===== config.mk =====
export PLATFORM = ihp-sg13g2
export DESIGN_NAME = mul_rs_dispatch
export DESIGN_NICKNAME = d
export VERILOG_FILES = /design/src/rtl/mul_rs_dispatch_pkg.sv /design/src/rtl/rs_pick_lowest.sv /design/src/rtl/mul_rs_dispatch.sv
export SDC_FILE = /design/constraint.sdc
export NUM_CORES = 1
export LEC_CHECK = 0
export BUFFER_PORTS_ARGS = -buffer_cell sg13g2_buf_2
export CAP_MARGIN = 20
export CORE_MARGIN = 20
export CORE_UTILIZATION = 40
export CTS_BUF_LIST = sg13g2_buf_4 sg13g2_buf_8
export DETAILED_ROUTE_END_ITERATION = 8
export SYNTH_ARGS = -nofsm -noshare
export SYNTH_HDL_FRONTEND = slang
export SYNTH_SLANG_ARGS = --single-unit

===== constraint.sdc =====
create_clock -name clk1 -period 2.85 [get_ports clk1]
set_input_delay 0.285 -clock clk1 [delete_from_list [all_inputs] [get_ports clk1]]
set_output_delay 0.285 -clock clk1 [all_outputs]
set_load 0.005 [all_outputs]

===== src/rtl/mul_rs_dispatch_pkg.sv =====
// ---------------------------------------------------------------------------
// mul_rs_dispatch_pkg: shared constants and entry layout for the MUL/DIV RS
// Rev 1.0
// ---------------------------------------------------------------------------
`default_nettype none

package mul_rs_dispatch_pkg;

  localparam int DEPTH = 3;
  localparam int IW    = 3;
  localparam int DW    = 8;
  localparam int TAGW  = 3;
  localparam int FW    = 4;
  localparam int RDW   = 4;

  localparam logic [FW-1:0] FUNC_MUL = 4'b0010;
  localparam logic [FW-1:0] FUNC_DIV = 4'b0011;

  typedef struct packed {
    logic            busy;
    logic            sent;
    logic [FW-1:0]   func;
    logic [RDW-1:0]  rd;
    logic [TAGW-1:0] rob;
    logic            j_rdy;
    logic [DW-1:0]   j_val;
    logic [TAGW-1:0] j_tag;
    logic            k_rdy;
    logic [DW-1:0]   k_val;
    logic [TAGW-1:0] k_tag;
  } rs_entry_t;

endpackage

`default_nettype wire


===== src/rtl/rs_pick_lowest.sv =====
// ---------------------------------------------------------------------------
// rs_pick_lowest: priority encoder returning the lowest set request index
// Rev 1.0
// ---------------------------------------------------------------------------
`default_nettype none

module rs_pick_lowest
  import mul_rs_dispatch_pkg::*;
#(
  parameter int N = DEPTH
) (
  input  logic [N-1:0]  req_i,
  output logic          valid_o,
  output logic [IW-1:0] idx_o
);

  always_comb begin
    valid_o = |req_i;
    idx_o   = '0;
    // Scan downwards so the lowest requester is written last and wins.
    for (int i = N - 1; i >= 0; i--) begin
      if (req_i[i]) idx_o = IW'(i);
    end
  end

endmodule

`default_nettype wire


===== src/rtl/mul_rs_dispatch.sv =====
// ---------------------------------------------------------------------------
// mul_rs_dispatch: MUL/DIV reservation station feeding the unpipelined exec unit
// Rev 1.0
// ---------------------------------------------------------------------------
`default_nettype none

module mul_rs_dispatch
  import mul_rs_dispatch_pkg::*;
(
  input  logic            clk1,
  input  logic            rst,
  input  logic            iss_valid,
  output logic            iss_ready,
  input  logic [FW-1:0]   iss_func,
  input  logic [RDW-1:0]  iss_rd,
  input  logic [TAGW-1:0] iss_rob,
  input  logic            iss_j_rdy,
  input  logic [DW-1:0]   iss_j_val,
  input  logic [TAGW-1:0] iss_j_tag,
  input  logic            iss_k_rdy,
  input  logic [DW-1:0]   iss_k_val,
  input  logic [TAGW-1:0] iss_k_tag,
  input  logic            cdb_valid,
  input  logic [TAGW-1:0] cdb_tag,
  input  logic [15:0]     cdb_data,
  output logic            ex_b,
  output logic [DW-1:0]   rs1_data,
  output logic [DW-1:0]   rs2_data,
  output logic [FW-1:0]   func,
  output logic [RDW-1:0]  rd,
  output logic [TAGW-1:0] rob_ind,
  output logic [IW-1:0]   rs_index,
  input  logic            ex_done,
  input  logic [IW-1:0]   ex_done_idx,
  output logic [1:0]      mulcount
);

  rs_entry_t rs_q [DEPTH];
  rs_entry_t rs_d [DEPTH];
  rs_entry_t sel;

  logic            exec_free_q;
  logic            ex_b_q;
  logic [DW-1:0]   rs1_q, rs2_q;
  logic [FW-1:0]   func_q;
  logic [RDW-1:0]  rd_q;
  logic [TAGW-1:0] rob_q;
  logic [IW-1:0]   idx_q;
  logic [1:0]      mulcount_q, mulcount_d;

  logic [DEPTH-1:0] free_v, rdy_v, done_hit;
  logic             free_ok, rdy_ok;
  logic [IW-1:0]    free_idx, rdy_idx;
  logic             do_issue, do_disp, do_done;
  logic             unused_cdb_hi;

  assign unused_cdb_hi = ^cdb_data[15:DW];

  always_comb begin
    for (int i = 0; i < DEPTH; i++) begin
      free_v[i]   = !rs_q[i].busy;
      rdy_v[i]    = rs_q[i].busy && !rs_q[i].sent && rs_q[i].j_rdy && rs_q[i].k_rdy;
      // Only an in-flight entry can be retired; stray completions fall through.
      done_hit[i] = ex_done && (ex_done_idx == IW'(i)) && rs_q[i].busy && rs_q[i].sent;
    end
  end

  rs_pick_lowest #(.N(DEPTH)) u_pick_free (
    .req_i   (free_v),
    .valid_o (free_ok),
    .idx_o   (free_idx)
  );

  rs_pick_lowest #(.N(DEPTH)) u_pick_ready (
    .req_i   (rdy_v),
    .valid_o (rdy_ok),
    .idx_o   (rdy_idx)
  );

  assign iss_ready = free_ok;
  assign do_issue  = iss_valid && free_ok;
  assign do_disp   = exec_free_q && rdy_ok;
  assign do_done   = |done_hit;

  always_comb begin
    sel = '0;
    for (int i = 0; i < DEPTH; i++) begin
      if (rdy_idx == IW'(i)) sel = rs_q[i];
    end
  end

  always_comb begin
    mulcount_d = '0;
    for (int i = 0; i < DEPTH; i++) begin
      rs_d[i] = rs_q[i];
      if (cdb_valid && rs_q[i].busy) begin
        if (!rs_q[i].j_rdy && (rs_q[i].j_tag == cdb_tag)) begin
          rs_d[i].j_rdy = 1'b1;
          rs_d[i].j_val = cdb_data[DW-1:0];
        end
        if (!rs_q[i].k_rdy && (rs_q[i].k_tag == cdb_tag)) begin
          rs_d[i].k_rdy = 1'b1;
          rs_d[i].k_val = cdb_data[DW-1:0];
        end
      end
      if (do_disp && (rdy_idx == IW'(i))) rs_d[i].sent = 1'b1;
      if (done_hit[i]) begin
        rs_d[i].busy = 1'b0;
        rs_d[i].sent = 1'b0;
      end
      // Issue targets a free slot, so it never collides with wakeup or retire.
      if (do_issue && (free_idx == IW'(i))) begin
        rs_d[i].busy  = 1'b1;
        rs_d[i].sent  = 1'b0;
        rs_d[i].func  = iss_func;
        rs_d[i].rd    = iss_rd;
        rs_d[i].rob   = iss_rob;
        rs_d[i].j_tag = iss_j_tag;
        rs_d[i].k_tag = iss_k_tag;
        rs_d[i].j_rdy = iss_j_rdy || (cdb_valid && (cdb_tag == iss_j_tag));
        rs_d[i].j_val = iss_j_rdy ? iss_j_val : cdb_data[DW-1:0];
        rs_d[i].k_rdy = iss_k_rdy || (cdb_valid && (cdb_tag == iss_k_tag));
        rs_d[i].k_val = iss_k_rdy ? iss_k_val : cdb_data[DW-1:0];
      end
      mulcount_d = mulcount_d + 2'(rs_d[i].busy);
    end
  end

  always_ff @(posedge clk1 or posedge rst) begin
    if (rst) begin
      for (int i = 0; i < DEPTH; i++) rs_q[i] <= '0;
      exec_free_q <= 1'b1;
      ex_b_q      <= 1'b0;
      rs1_q       <= '0;
      rs2_q       <= '0;
      func_q      <= '0;
      rd_q        <= '0;
      rob_q       <= '0;
      idx_q       <= '0;
      mulcount_q  <= '0;
    end else begin
      for (int i = 0; i < DEPTH; i++) rs_q[i] <= rs_d[i];
      ex_b_q     <= do_disp;
      mulcount_q <= mulcount_d;
      if (do_disp) begin
        exec_free_q <= 1'b0;
        rs1_q       <= sel.j_val;
        rs2_q       <= sel.k_val;
        func_q      <= sel.func;
        rd_q        <= sel.rd;
        rob_q       <= sel.rob;
        idx_q       <= rdy_idx;
      end else if (do_done) begin
        exec_free_q <= 1'b1;
      end
    end
  end

  assign ex_b     = ex_b_q;
  assign rs1_data = rs1_q;
  assign rs2_data = rs2_q;
  assign func     = func_q;
  assign rd       = rd_q;
  assign rob_ind  = rob_q;
  assign rs_index = idx_q;
  assign mulcount = mulcount_q;

endmodule

`default_nettype wire


===== ihp-sg13g2_excerpts/config.mk =====
# Excerpt of ihp-sg13g2/config.mk
# The design's config.mk overrides what is set with ?=.
export DONT_USE_CELLS += \
sg13g2_lgcp_1 \
sg13g2_sighold \
sg13g2_slgcp_1 \
sg13g2_dfrbp_2
export CORE_MARGIN ?= 17.5
export PLACE_DENSITY ?= 0.65
export MIN_ROUTING_LAYER    ?= Metal2
export MAX_ROUTING_LAYER    ?= Metal5

===== ihp-sg13g2_excerpts/tech.lef =====
# Excerpt of ihp-sg13g2/lef/sg13g2_tech.lef
LAYER Metal1
  TYPE ROUTING ;
  DIRECTION HORIZONTAL ;
  PITCH 0.42 ;
  WIDTH 0.16 ;
END Metal1
LAYER Metal2
  TYPE ROUTING ;
  DIRECTION VERTICAL ;
  PITCH 0.48 ;
  WIDTH 0.20 ;
END Metal2
LAYER Metal3
  TYPE ROUTING ;
  DIRECTION HORIZONTAL ;
  PITCH 0.42 ;
  WIDTH 0.20 ;
END Metal3
LAYER Metal4
  TYPE ROUTING ;
  DIRECTION VERTICAL ;
  PITCH 0.48 ;
  WIDTH 0.20 ;
END Metal4
LAYER Metal5
  TYPE ROUTING ;
  DIRECTION HORIZONTAL ;
  PITCH 0.42 ;
  WIDTH 0.20 ;
END Metal5
# Excerpt of ihp-sg13g2/lef/sg13g2_stdcell.lef
SITE CoreSite
  CLASS CORE ;
  SIZE 0.48 BY 3.78 ;
END CoreSite

===== ihp-sg13g2_excerpts/setRC.tcl =====
# Excerpt of ihp-sg13g2/setRC.tcl
# Resistance in kohm and capacitance in pF, per um of wire. Final timing uses extracted values instead.
set_layer_rc -layer Metal2 -resistance 2.53519E-03 -capacitance 1.69121E-04
set_layer_rc -layer Metal3 -resistance 1.54329E-03 -capacitance 1.82832E-04
set_layer_rc -layer Metal4 -resistance 6.31424E-04 -capacitance 1.66454E-04
set_layer_rc -layer Metal5 -resistance 6.84051E-04 -capacitance 8.57431E-05
set_wire_rc -signal -resistance 2.07259E-03 -capacitance 1.73072E-04
set_wire_rc -clock -resistance 2.48603E-03 -capacitance 1.44812E-04

===== ihp-sg13g2_excerpts/cells.lib =====
/* Parts of the Liberty data used for synthesis and timing (excerpt, values as in the source). It
   holds, for a selection of cell families, the type with the most instances after synthesis of run
   1. Some cells of the worst setup path after synthesis of run 1 are included. Some of that path's
   arcs have their delay table, with only the index points near the path's slews and loads. Where
   several tables fit an arc's edges, the slowest sets its delay; tables that set no delay on this
   path are left out. Other cells, attributes and tables are omitted. */
/* ihp-sg13g2/lib/sg13g2_stdcell_typ_1p20V_25C.lib */
library (sg13g2_stdcell_typ_1p20V_25C) {
  delay_model : table_lookup;
  capacitive_load_unit (1,pf);
  leakage_power_unit : "1pW";
  time_unit : "1ns";
  voltage_unit : "1V";
  nom_temperature : 25;
  nom_voltage : 1.2;
  operating_conditions (sg13g2_stdcell_typ_1p20V_25C) {
    process : 1;
    temperature : 25;
    voltage : 1.2;
  }
  lu_table_template (TIMING_DELAY_7x7ds1) {
    variable_1 : input_net_transition;
    variable_2 : total_output_net_capacitance;
  }
  cell (sg13g2_a22oi_1) {
    area : 10.8486;
    cell_leakage_power : 138.865;
    pin (Y) {
      direction : "output";
      function : "!((A1*A2)+(B1*B2))";
      timing () {
        related_pin : "A2";
        timing_sense : negative_unate;
        timing_type : combinational;
        when : "(A1 * B1)";
        cell_rise (TIMING_DELAY_7x7ds1) {
          index_1 ("0.0186, 0.0966, 0.174");
          index_2 ("0.001, 0.0234");
          values ( \
            "0.0613914, 0.19217", \
            "0.0914372, 0.225951", \
            "0.110246, 0.254308" \
          );
        }
      }
    }
    pin (A1) {
      direction : "input";
      capacitance : 0.00310361;
      rise_capacitance : 0.00308057;
      fall_capacitance : 0.00312665;
    }
    pin (A2) {
      direction : "input";
      capacitance : 0.00309569;
      rise_capacitance : 0.00314706;
      fall_capacitance : 0.00304433;
    }
    pin (B1) {
      direction : "input";
      capacitance : 0.00303787;
      rise_capacitance : 0.00317505;
      fall_capacitance : 0.0029007;
    }
    pin (B2) {
      direction : "input";
      capacitance : 0.00301539;
      rise_capacitance : 0.00307879;
      fall_capacitance : 0.002952;
    }
  }
  cell (sg13g2_and2_1) {
    area : 9.072;
    pin (X) {
      direction : "output";
      function : "(A*B)";
      timing () {
        related_pin : "B";
        timing_sense : positive_unate;
        timing_type : combinational;
        cell_fall (TIMING_DELAY_7x7ds1) {
          index_1 ("0.0186, 0.0966");
          index_2 ("0.001, 0.0234, 0.039");
          values ( \
            "0.0614448, 0.117965, 0.153018", \
            "0.0973659, 0.155017, 0.190214" \
          );
        }
      }
    }
    pin (A) {
      direction : "input";
      capacitance : 0.00254256;
      rise_capacitance : 0.00254437;
      fall_capacitance : 0.00254074;
    }
    pin (B) {
      direction : "input";
      capacitance : 0.00253612;
      rise_capacitance : 0.0025895;
      fall_capacitance : 0.00248274;
    }
  }
  cell (sg13g2_buf_4) {
    area : 14.5152;
    pin (X) {
      direction : "output";
      function : "A";
      timing () {
        related_pin : "A";
        timing_sense : positive_unate;
        timing_type : combinational;
        cell_fall (TIMING_DELAY_7x7ds1) {
          index_1 ("0.0186, 0.0966, 0.174");
          index_2 ("0.001, 0.0936, 0.156");
          values ( \
            "0.0624446, 0.126646, 0.162059", \
            "0.0998451, 0.165055, 0.200625", \
            "0.124525, 0.191821, 0.227359" \
          );
        }
      }
    }
    pin (A) {
      direction : "input";
      capacitance : 0.00370215;
      rise_capacitance : 0.0038592;
      fall_capacitance : 0.00354511;
    }
  }
  cell (sg13g2_dfrbpq_1) {
    area : 48.9888;
    cell_leakage_power : 510.516;
    pin (Q) {
      direction : "output";
      function : "IQ";
    }
    pin (CLK) {
      direction : "input";
      capacitance : 0.00276968;
      rise_capacitance : 0.00296935;
      fall_capacitance : 0.00253673;
    }
    pin (D) {
      direction : "input";
      capacitance : 0.00141962;
      rise_capacitance : 0.00140953;
      fall_capacitance : 0.00142972;
    }
    pin (RESET_B) {
      direction : "input";
      capacitance : 0.00508666;
      rise_capacitance : 0.00509659;
      fall_capacitance : 0.00507838;
    }
    ff (IQ,IQN) {
      clear : "RESET_B'";
      clocked_on : "CLK";
      next_state : "D";
    }
  }
  cell (sg13g2_mux2_1) {
    area : 18.144;
    cell_leakage_power : 246.339;
    pin (X) {
      direction : "output";
      function : "(!S*A0)+(S*A1)";
    }
    pin (A0) {
      direction : "input";
      capacitance : 0.00278055;
      rise_capacitance : 0.00282301;
      fall_capacitance : 0.00273808;
    }
    pin (A1) {
      direction : "input";
      capacitance : 0.00288461;
      rise_capacitance : 0.0029269;
      fall_capacitance : 0.00284232;
    }
    pin (S) {
      direction : "input";
      capacitance : 0.00505031;
      rise_capacitance : 0.00509659;
      fall_capacitance : 0.00500403;
    }
  }
  cell (sg13g2_nand2_1) {
    area : 7.2576;
    cell_leakage_power : 81.2456;
    pin (Y) {
      direction : "output";
      function : "!(A*B)";
      timing () {
        related_pin : "B";
        timing_sense : negative_unate;
        timing_type : combinational;
        cell_fall (TIMING_DELAY_7x7ds1) {
          index_1 ("0.0186, 0.0966");
          index_2 ("0.001, 0.0234");
          values ( \
            "0.0350609, 0.128175", \
            "0.0596944, 0.16506" \
          );
        }
      }
    }
    pin (A) {
      direction : "input";
      capacitance : 0.00288593;
      rise_capacitance : 0.00292764;
      fall_capacitance : 0.00284422;
    }
    pin (B) {
      direction : "input";
      capacitance : 0.00297812;
      rise_capacitance : 0.00309603;
      fall_capacitance : 0.0028602;
    }
  }
  cell (sg13g2_nor2_1) {
    area : 7.2576;
    cell_leakage_power : 82.9235;
    pin (Y) {
      direction : "output";
      function : "!(A+B)";
    }
    pin (A) {
      direction : "input";
      capacitance : 0.00304068;
      rise_capacitance : 0.00301218;
      fall_capacitance : 0.00306918;
    }
    pin (B) {
      direction : "input";
      capacitance : 0.00291906;
      rise_capacitance : 0.00299277;
      fall_capacitance : 0.00284534;
    }
  }
  cell (sg13g2_or4_1) {
    area : 14.5152;
    pin (X) {
      direction : "output";
      function : "(A+B+C+D)";
      timing () {
        related_pin : "A";
        timing_sense : positive_unate;
        timing_type : combinational;
        cell_fall (TIMING_DELAY_7x7ds1) {
          index_1 ("0.0186, 0.0966");
          index_2 ("0.001, 0.0234");
          values ( \
            "0.186325, 0.273292", \
            "0.21251, 0.299456" \
          );
        }
      }
    }
    pin (A) {
      direction : "input";
      capacitance : 0.00258785;
      rise_capacitance : 0.00260102;
      fall_capacitance : 0.00257468;
    }
    pin (B) {
      direction : "input";
      capacitance : 0.00249715;
      rise_capacitance : 0.00253225;
      fall_capacitance : 0.00246206;
    }
    pin (C) {
      direction : "input";
      capacitance : 0.00246439;
      rise_capacitance : 0.00251537;
      fall_capacitance : 0.00241342;
    }
    pin (D) {
      direction : "input";
      capacitance : 0.00238229;
      rise_capacitance : 0.00248657;
      fall_capacitance : 0.00227801;
    }
  }
  cell (sg13g2_xor2_1) {
    area : 14.5152;
    pin (X) {
      direction : "output";
      function : "(A^B)";
      timing () {
        related_pin : "B";
        timing_sense : positive_unate;
        timing_type : combinational;
        when : "!A";
        cell_fall (TIMING_DELAY_7x7ds1) {
          index_1 ("0.0186, 0.0966");
          index_2 ("0.001, 0.0234");
          values ( \
            "0.0809645, 0.141876", \
            "0.112178, 0.174534" \
          );
        }
      }
    }
    pin (A) {
      direction : "input";
      capacitance : 0.00574527;
      rise_capacitance : 0.00581365;
      fall_capacitance : 0.00567688;
    }
    pin (B) {
      direction : "input";
      capacitance : 0.00513561;
      rise_capacitance : 0.00521677;
      fall_capacitance : 0.00505445;
    }
  }
}

## The excerpt's cells in the synthesized netlist of run 1

Instances and area:

| library cell | count | area (um^2) |
|---|---|---|
| dfrbpq_1 | 144 | 7054.4 |
| nand2_1 | 84 | 609.6 |
| nor2_1 | 68 | 493.5 |
| mux2_1 | 51 | 925.3 |
| a22oi_1 | 39 | 423.1 |
| xor2_1 | 19 | 275.8 |
| buf_4 | 13 | 188.7 |
| and2_1 | 8 | 72.6 |
| or4_1 | 2 | 29.0 |
| other types (26) | 267 | 3186.1 |
| total | 695 | 13258.2 |

## Cell delays on the worst setup path before layout of run 1

No wires, ideal clock.

| launch | value |
|---|---|
| path kind | input-to-reg |
| input arrival | 0.2850 ns |

Arc by arc:

| library cell | timing arc | transitions | slew at the input (ns) | fanout | load (pF) | arc delay (ns) |
|---|---|---|---|---|---|---|
| buf_4 | A->X | fall->fall | 0.0000 | 8 | 0.0417 | 0.0816 |
| xor2_1 | B->X | fall->fall | 0.0455 | 1 | 0.0026 | 0.0960 |
| or4_1 | A->X | fall->fall | 0.0436 | 2 | 0.0056 | 0.2126 |
| and2_1 | B->X | fall->fall | 0.0504 | 1 | 0.0036 | 0.0826 |
| buf_4 | A->X | fall->fall | 0.0236 | 9 | 0.0274 | 0.0831 |
| a22oi_1 | A2->Y | fall->rise | 0.0357 | 1 | 0.0031 | 0.0803 |
| nand2_1 | B->Y | rise->fall | 0.0703 | 1 | 0.0014 | 0.0533 |

| end of the path | value |
|---|---|
| arrival time | 0.9746 ns |
| data required time | 2.7297 ns |
| setup slack | 1.7551 ns |

==> flow_summary.yaml, run 1 <==
worst_setup_path:
  path_delay_family: "buffers and inverters"
  arrival_ns: 1.95
  cpPeakStageDelay_ns: 0.28
  critPathMaxFanout: 8
  crit_required_ns: 3.03
  critPathKind: "reg -> reg"
  critPathSlowestCell: "buf_1"
  critPathBufInv: 2
  critPathLaunchType: "flop"
  crit_chain: "nor2b_2, and2_1, a21o_1, buf_1, buf_1, a21oi_1, a21oi_1"
  end_kind: "flop"
worst_hold_path:
  hold_class: "in -> reg"
cells_and_area:
  num-fill-cells: 1908
  antenna_cells: 0
  syn_to_final_growth_pct: 12.4
  fin_nets: 917
  drive_gt1_frac: 0.209
  fin_area_mm2: 0.0149
global_route:
  antenna_found_initial: 0
  grt_pass1_vias: 5912
  grt_max_degree: 17
  grt_pass1_wl_mm: 41.4
  track_usage: 0.0741
  grt.overflow.total: 0
die:
  die_height_um: 222
  initial_core_util: 0.411
  die_area_mm2: 0.0493
  taps: 0
  std_cell_rows: 47
  core_mm2: 0.0322
  die_w_um: 222
  io_pins: 96
power:
  power.total_w: 0.00849
  power_density_mw_per_mm2: 569
  leakagePower_nw: 1170
  vdd_drop_max_mv: 7.32
logic_synthesis:
  synth-compound-area-share: 0.0920
  netlist_area_mm2: 0.0133
  ys.flop_type: "dfrbpq_1"
  synth_area_leaders: "dfrbpq_1 53%, mux2_1 7.0%, nand2_1 4.6%"
  synthSimpleGateAreaFrac: 0.204
  avgSynthCellArea_um2: 19.1
  synthMuxAreaShare: 0.0698
  yosysWarningCount: 1
  synth_cell_types: 35
  ys_seq_area_frac: 0.532
  synth_top_area_frac: 0.532
  yosysTopAreaCell: "dfrbpq_1"
  synthXorXnorAreaFrac: 0.0285
  ys_seq_elements: 144
  synthCells: 695
  syn_nets: 757
  synth_comb_area_leader: "simple AND/OR/NAND/NOR gates"
clock_tree:
  insertion_delay_ns: 0.30
  cts_setup_buffers: 0
  postCtsHoldBufs: 0
  cts_resized: 0
  clockBufferDepth: 3
  cts-root-buf: "buf_8"
  cts_buffers: 49
  cts_tree: "done"
  cts_num_sinks: 144
  htreeDepth: 5
  clk_pin_slew_ns: 0.03
routing:
  finalWirelength_mm: 27.2
  num_vias: 5474
  post_drt_wl_per_cell_um: 31.3
  metal2_length_mm: 14.4
  wl_metal3_mm: 11.9
  ant_nets: 0
  via_per_inst: 6.30
  drc_errors: 0
  drt_pass1_iterations: 4
  route.metal4.wl_um: 746
  drtIter0Drc: 251
sta:
  drv_fanout: 1
  slew_headroom: 0.816
  hold_violations: 0
  setup_viol: 0
  grt_setup_unrepaired: "false"
  clock_skew_ns: 0.00667
  clock.fmax_ghz: 0.565
  whs_ns: 0.158
  tightestPinTransition_ns: 0.461
  period_share: 0.621
  finalSetupTns_ns: 0
  finalCriticalPeriod_ns: 1.77
  finalMaxSlewViolations: 0
run_status:
  violations: "fanout limit"
  status: "finished, violations left"
placed_design:
  dpl.hpwl_mm: 20.4
  placed_cell_area_mm2: 0.0137
  numPortBuffers: 86
  gp_congestion: 0.489
run:
  maxCapViolCount: 0
-- metal layers --
metal,vias to the layer above,global-route usage,share of wire
Metal2,2525,0.184,0.53
Metal3,95,0.119,0.44
Metal4,3,0.0000900,0.027
Metal1,2851,-,-
Metal5,-,0,0.0017
-- state kept, by name, summed over array words and instances, names as in the netlist --
signal	count
func	4
exec_free_q	1
rd	4
rs1_data	8
rs2_data	8
rs_index	2
rs_q	111
ex_b	1
rob_ind	3
mulcount	2
-- worst reg2reg max path: stages (launching register included) --
cell and delay [ns]:
dfrbpq_1 0.27, nor2b_2 0.16, and2_1 0.19, a21o_1 0.26
buf_1 0.29, buf_1 0.27, a21oi_1 0.12, a21oi_1 0.08
-- area by class of cell --
cell class / instances / area [um2] / area share
inverter: 15 / 85.3 / 0.00572
tie: 1 / 7.26 / 0.000487
timing repair buffer: 156 / 1290 / 0.0865
sequential: 144 / 7050 / 0.473
clock buffer: 49 / 1160 / 0.0775
clock inverter: 16 / 87.1 / 0.00584
multi-input combinational: 488 / 5230 / 0.351
-- report_power, final --
group          switching (W)  internal (W)  total, W
Clock               0.000656       0.00127   0.00193
Combinational        0.00113      0.000998   0.00213
Sequential          0.000365       0.00406   0.00443
-- cells in the mapped netlist, drive strengths merged (4+ instances only) --
cell type	count
dfrbpq	144
nand2	86
nor2	72
a21oi	62
mux2	51
buf	47
a22oi	39
nand3	34
nor3	34
or3	27
nand2b	21
xor2	19
inv	15
and2	8
xnor2	7
nor4	6
o21ai	6
nand3b	4
nand4	4
-- cells in the final DEF, fill, tap and decap left out, drive strengths merged, types with 31 or more instances in the layout --
cell type / synthesis / routed
mux2: 51 / 51
buf: 47 / 205
nor2: 72 / 72
a21oi: 62 / 62
nor3: 34 / 34
nand3: 34 / 34
a22oi: 39 / 39
inv: 15 / 31
nand2: 86 / 86
dfrbpq: 144 / 144
-- metrics by stage --
stage,util,std cells,worst slack [ns]
CTS,0.462,869,1.11
global placement,0.424,804,1.17
global route,0.462,869,0.971
finish,0.462,869,1.08
floorplan,-,695,1.10
detailed placement,0.424,804,1.12
-- kinds of logic after synthesis --
logic type | Yosys count
AOI/OAI and AO/OA | 110
muxes | 51
and+or+nand+nor | 301
buffers and inverters | 62
xor gates and xnor gates | 26
other | 1
DFF | 144
-- final timing paths --
check                                     from                      end  slack (ns)  cells past startpoint
setup / recovery           rs_q[110]$_DFF_PP0_  rs2_data[7]$_DFFE_PP0P_        1.08                      7
hold / removal                    iss_k_val[6]     rs_q[83]$_DFFE_PP0P_        0.16                      3
setup reg to reg           rs_q[110]$_DFF_PP0_  rs2_data[7]$_DFFE_PP0P_        1.08                      7
hold reg to reg            func[1]$_DFFE_PP0P_      func[1]$_DFFE_PP0P_        0.30                      2
max in group asynchronous                  rst   rob_ind[0]$_DFFE_PP0P_        1.73                      6
min in group asynchronous                  rst     rs_q[52]$_DFFE_PP0P_        0.40                      3
Power figures use the tool's default switching activity.
==> run 2, diff against run 1 <==
clock period = 1.5 ns   (was 2.85 ns; I/O delays follow)
==> run 2 against run 1 <==
The run still ends with fanout limit unresolved. Setup slack worse by 0.94 ns. Global-route usage barely moved. Via count decreased by 0.38%. Largest power group unchanged. Highest routed layer unchanged.
==> flow_summary.yaml, run 2 (synthesis results as in run 1) <==
run_status:
  status: "finished, violations left"
  violations: "fanout limit"
sta:
  period_share: 0.907
  hold_violations: 0
  finalSetupTns_ns: 0
  clock.fmax_ghz: 0.735
  finalCriticalPeriod_ns: 1.36
  clock_skew_ns: 0.00795
  grt_setup_unrepaired: "false"
  tightestPinTransition_ns: 0.516
  finalMaxSlewViolations: 0
  slew_headroom: 0.794
  drv_fanout: 1
  setup_viol: 0
worst_setup_path:
  end_kind: "flop"
  reg2reg_to: "rs2_data[4]$_DFFE_PP0P_"
  critPathLaunchType: "flop"
  critPathKind: "reg -> reg"
  critPathMaxFanout: 8
  arrival_ns: 1.54
  r2r_slack_ns: 0.14
  crit_required_ns: 1.68
  rr_worst_depth: 6
  timing.rr.start: "rs_q[73]$_DFF_PP0_"
routing:
  post_drt_wl_per_cell_um: 30.8
  ant_nets: 0
  route.metal4.wl_um: 784
  wl_metal3_mm: 12.0
  num_vias: 5453
  metal2_length_mm: 14.5
  via_per_inst: 6.16
  drt_pass1_iterations: 5
  finalWirelength_mm: 27.3
  drc_errors: 0
  drtIter0Drc: 195
clock_tree:
  cts_num_sinks: 144
  clockBufferDepth: 3
  clk_pin_slew_ns: 0.03
  insertion_delay_ns: 0.30
  cts_resized: 0
  cts_buffers: 49
  cts-root-buf: "buf_8"
  cts_tree: "done"
  htreeDepth: 5
die:
  core_mm2: 0.0322
  taps: 0
  io_pins: 96
  initial_core_util: 0.411
  die_height_um: 222
  die_area_mm2: 0.0493
  std_cell_rows: 47
  die_w_um: 222
global_route:
  grt_pass1_vias: 5916
  grt.overflow.total: 0
  antenna_found_initial: 0
  grt_max_degree: 17
  track_usage: 0.0744
  grt_pass1_wl_mm: 41.5
power:
  power_density_mw_per_mm2: 1080
  power.total_w: 0.0164
  vdd_drop_max_mv: 78.9
  leakagePower_nw: 1160
cells_and_area:
  antenna_cells: 0
  layout_commonest_cell: "dfrbpq_1"
  syn_to_final_growth_pct: 14.5
  layout_common_cells: "144 x dfrbpq_1, 92 x buf_2, 84 x nand2_1"
  fin_nets: 933
  drive_gt1_frac: 0.223
  largest_reg_flops: 111
  regMostFlops: "rs_q"
  num-fill-cells: 1877
run:
  maxCapViolCount: 0
worst_hold_path:
  hold_class: "in -> reg"
  whs_endpoint: "rs_q[46]$_DFFE_PP0P_"
  min_from: "iss_k_val[6]"
  hold_depth: 3
placed_design:
  numPortBuffers: 86
  dpl.hpwl_mm: 20.4
  gp_congestion: 0.489
==> run 2: repair_timing <==
| action | 4_1_cts | 5_1_grt |
|---|---|---|
| setup buffers | 0 | 0 |
| hold buffers | 0 | 3 |
| endpoints found under the hold margin | 0 | 3 |
==> run 2: where the power goes <==
group | switching (W) | internal (W)
registers | 0.000657 | 0.00771
logic | 0.00220 | 0.00211
clock network | 0.00125 | 0.00242
total | 0.00410 | 0.0122
==> run 2: critical path: stages, from the launching register on <==
cell and delay [ns]:
dfrbpq_1 0.27, nand4_1 0.32, buf_1 0.20, buf_1 0.19, nor2_1 0.09, or3_1 0.11, a21oi_1 0.06
==> run 2: layout make-up <==
cell class	count	area, um2	area share
Multi-Input combinational cell	488	5230	0.344
Inverter	15	88.9	0.00585
Sequential cell	144	7050	0.464
Tie cell	1	7.26	0.000478
Clock inverter	16	87.1	0.00573
Timing Repair Buffer	172	1570	0.103
Clock buffer	49	1160	0.0761
==> run 2: worst max path at each step <==
stage,from,to,cells past startpoint
after floorplan,rs_q[110]$_DFF_PP0_,rs_q[0]$_DFFE_PP0P_,6
after global placement,rs_q[110]$_DFF_PP0_,rs_q[57]$_DFFE_PP0P_,5
after detailed placement,rs_q[73]$_DFF_PP0_,rs2_data[7]$_DFFE_PP0P_,6
after CTS,rs_q[73]$_DFF_PP0_,rs2_data[4]$_DFFE_PP0P_,6
after global routing,rs_q[73]$_DFF_PP0_,rs2_data[3]$_DFFE_PP0P_,6
final,rs_q[73]$_DFF_PP0_,rs2_data[4]$_DFFE_PP0P_,6
==> run 2: metrics by stage <==
stage / utilization / area (um2) / cells / setup slack (ns) / hold WS, ns
after floorplan: - / 13300 / 695 / 0.437 / 0.244
after global placement: 0.431 / 13900 / 817 / 0.181 / 0.293
after detailed placement: 0.431 / 13900 / 817 / 0.159 / 0.293
after CTS: 0.470 / 15100 / 882 / 0.140 / 0.00920
after global routing: 0.471 / 15200 / 885 / 0.00290 / 0.000665
final: 0.471 / 15200 / 885 / 0.140 / 0.0200
==> run 2: metal layers <==
layer,part of all wire,global-route usage,up-vias
Metal1,-,-,2882
Metal2,0.53,0.185,2475
Metal3,0.44,0.120,94
Metal4,0.029,0,2
Metal5,0.0029,0,-
==> run 3, diff against run 2 <==
ABC_AREA = 1   (was not set)
==> run 3 against run 2 <==
The flow still finishes with violations (fanout limit). Clock power about the same. Non-clock buffer count is 30 higher. Combinational power grew 6.0%. Wire length increased by 4.8%. Worst hold slack gained 0.0080 ns. Synthesized cell count increased by 25%. Sequential share of layout area is 2.2 points lower. Critical path type unchanged. Critical endpoint is now rs_q[81]$_DFFE_PP0P_. Largest cell class unchanged. Highest routed layer is now Metal4.
==> flow_summary.yaml, run 3 <==
run_status:
  status: "finished, violations left"
  violations: "fanout limit"
cells_and_area:
  drive_gt1_frac: 0.186
  layout_commonest_cell: "nand2_1"
  fin_nets: 1131
  utilization: 0.475
  layout.area.seq_mm2: 0.00705
  layout_common_cells: "164 x nand2_1, 144 x dfrbpq_1, 97 x buf_2"
  fin_cells: 1083
  num-fill-cells: 2042
  syn_to_final_growth_pct: 15.8
  largest_reg_flops: 111
  antenna_cells: 0
  regMostFlops: "rs_q"
  multi_input_area_mm2: 0.00544
worst_setup_path:
  critPathKind: "reg -> reg"
  rr_worst_depth: 7
  end_kind: "flop"
  crit_chain: "inv_1, nor3_1, nand3_1, nor2_1, buf_1, a22oi_1, nand2_1"
  critPathLaunchType: "flop"
  critPathMaxFanout: 7
  path_delay_family: "simple AND/OR/NAND/NOR gates"
  arrival_ns: 1.49
  critPathSlowestCell: "dfrbpq_1"
  critPathBufInv: 2
  crit_required_ns: 1.68
  timing.rr.start: "rs_q[110]$_DFF_PP0_"
  r2r_slack_ns: 0.20
  reg2reg_to: "rs_q[81]$_DFFE_PP0P_"
  cpPeakStageDelay_ns: 0.23
placed_design:
  numPortBuffers: 86
  dpl.hpwl_mm: 22.3
  dp.cells: 1016
  gp_congestion: 0.534
sta:
  finalSetupTns_ns: 0
  finalMaxSlewViolations: 0
  setup_viol: 0
  slew_headroom: 0.859
  hold_violations: 0
  finalCriticalPeriod_ns: 1.30
  grt_setup_unrepaired: "false"
  drv_fanout: 1
  whs_ns: 0.0280
  period_share: 0.870
  tightestPinTransition_ns: 0.354
  clock.fmax_ghz: 0.767
  clock_skew_ns: 0.00886
global_route:
  grt.overflow.total: 0
  grt_max_degree: 17
  antenna_found_initial: 0
  grt_pass1_vias: 6626
  track_usage: 0.0752
  grt_pass1_wl_mm: 43.8
die:
  initial_core_util: 0.410
  die_area_mm2: 0.0509
  io_pins: 96
  std_cell_rows: 48
  core_mm2: 0.0336
  taps: 0
  die_height_um: 226
  die_w_um: 226
routing:
  post_drt_wl_per_cell_um: 26.4
  drtIter0Drc: 290
  drt_pass1_iterations: 5
  drc_errors: 0
  ant_nets: 0
  num_vias: 6347
  finalWirelength_mm: 28.6
  via_per_inst: 5.86
logic_synthesis:
  yosysWarningCount: 1
  syn_nets: 932
  yosysMostFrequentCell: "nand2_1"
  synth_common_cells: "164 x nand2_1, 144 x dfrbpq_1, 76 x nor2_1"
  yosysTopAreaCell: "dfrbpq_1"
  ys_seq_area_frac: 0.512
  ys.flop_type: "dfrbpq_1"
  ys_seq_elements: 144
  avgSynthCellArea_um2: 15.8
  netlist_area_mm2: 0.0138
  synthCells: 870
  synth_cell_types: 30
  synth_area_leaders: "dfrbpq_1 51%, nand2_1 8.6%, o21ai_1 4.3%"
  synth_top_area_frac: 0.512
clock_tree:
  cts_resized: 0
  cts_tree: "done"
  cts_num_sinks: 144
  htreeDepth: 5
  cts_setup_buffers: 0
  insertion_delay_ns: 0.31
  clk_pin_slew_ns: 0.02
  postCtsHoldBufs: 2
  cts_buffers: 49
  clockBufferDepth: 3
  cts-root-buf: "buf_8"
worst_hold_path:
  hold_class: "in -> reg"
  min_from: "iss_rob[0]"
  hold_depth: 3
  whs_endpoint: "rs_q[98]$_DFFE_PP0P_"
power:
  vdd_drop_max_mv: 28.8
  leakagePower_nw: 1190
  power_density_mw_per_mm2: 1030
run:
  maxCapViolCount: 0
-- run 3: changes by cell type in the layout (fill, tap and decap cells not counted), sizes merged, moves of 27 or more --
cell / change
nor2b: +32
o21ai: +60
nand2: +80
buf: +31
a21oi: -29
inv: +60
or3: -27
nand3: +27
mux2: -51
-- run 3: cells by family after synthesis --
| logic type | synth area share |
|---|---|
| AOI/OAI and AO/OA | 0.104 |
| and+or+nand+nor | 0.267 |
| buffers and inverters | 0.0923 |
| xor gates and xnor gates | 0.0242 |
| other | 0.000527 |
| DFF | 0.512 |
-- run 3: power breakdown --
| part | total, W | switching, W | internal, W |
|---|---|---|---|
| logic | 0.00457 | 0.00254 | 0.00204 |
| clock network | 0.00368 | 0.00126 | 0.00242 |
| registers | 0.00820 | 0.000558 | 0.00764 |
| total | 0.0165 | 0.00435 | 0.0121 |
-- run 3: worst max path at each step --
stage	start	end	slack [ns]	cells past startpoint
6_report	rs_q[110]$_DFF_PP0_	rs_q[81]$_DFFE_PP0P_	0.20	7
5_1_grt	rs_q[73]$_DFF_PP0_	rs_q[42]$_DFFE_PP0P_	0.09	7
4_1_cts	rs_q[110]$_DFF_PP0_	rs_q[81]$_DFFE_PP0P_	0.19	7
3_5_place_dp	cdb_tag[1]	rs_q[81]$_DFFE_PP0P_	0.17	8
3_3_place_gp	cdb_tag[1]	rs_q[81]$_DFFE_PP0P_	0.21	8
2_1_floorplan	rst	ex_b$_DFF_PP0_	0.51	1
-- run 3: routing by layer --
metal,GRT usage,wire length (um)
Metal5,0,0
Metal4,0.00491,1120
Metal3,0.127,13300
Metal2,0.174,14200
-- run 3: worst register-to-register path, stage by stage (launching register included) --
cell and delay [ns]:
dfrbpq_1 0.23, inv_1 0.12, nor3_1 0.12, nand3_1 0.09, nor2_1 0.20, buf_1 0.23
a22oi_1 0.15, nand2_1 0.05
-- run 3: cell type report --
type | instances | share of cell area
Clock inverter | 16 | 0.00546
Multi-Input combinational cell | 596 | 0.341
Clock buffer | 49 | 0.0724
Timing Repair Buffer | 202 | 0.112
Sequential cell | 144 | 0.442
Inverter | 75 | 0.0268
Tie cell | 1 | 0.000455
-- run 3: through the flow --
step	instance area, um2	worst slack [ns]	total power (W)
2_1_floorplan	13800	0.515	0.0117
3_3_place_gp	14700	0.210	0.0128
3_5_place_dp	14700	0.171	0.0129
4_1_cts	16000	0.186	0.0166
5_1_grt	16000	0.0862	0.0174
6_report	16000	0.195	0.0165
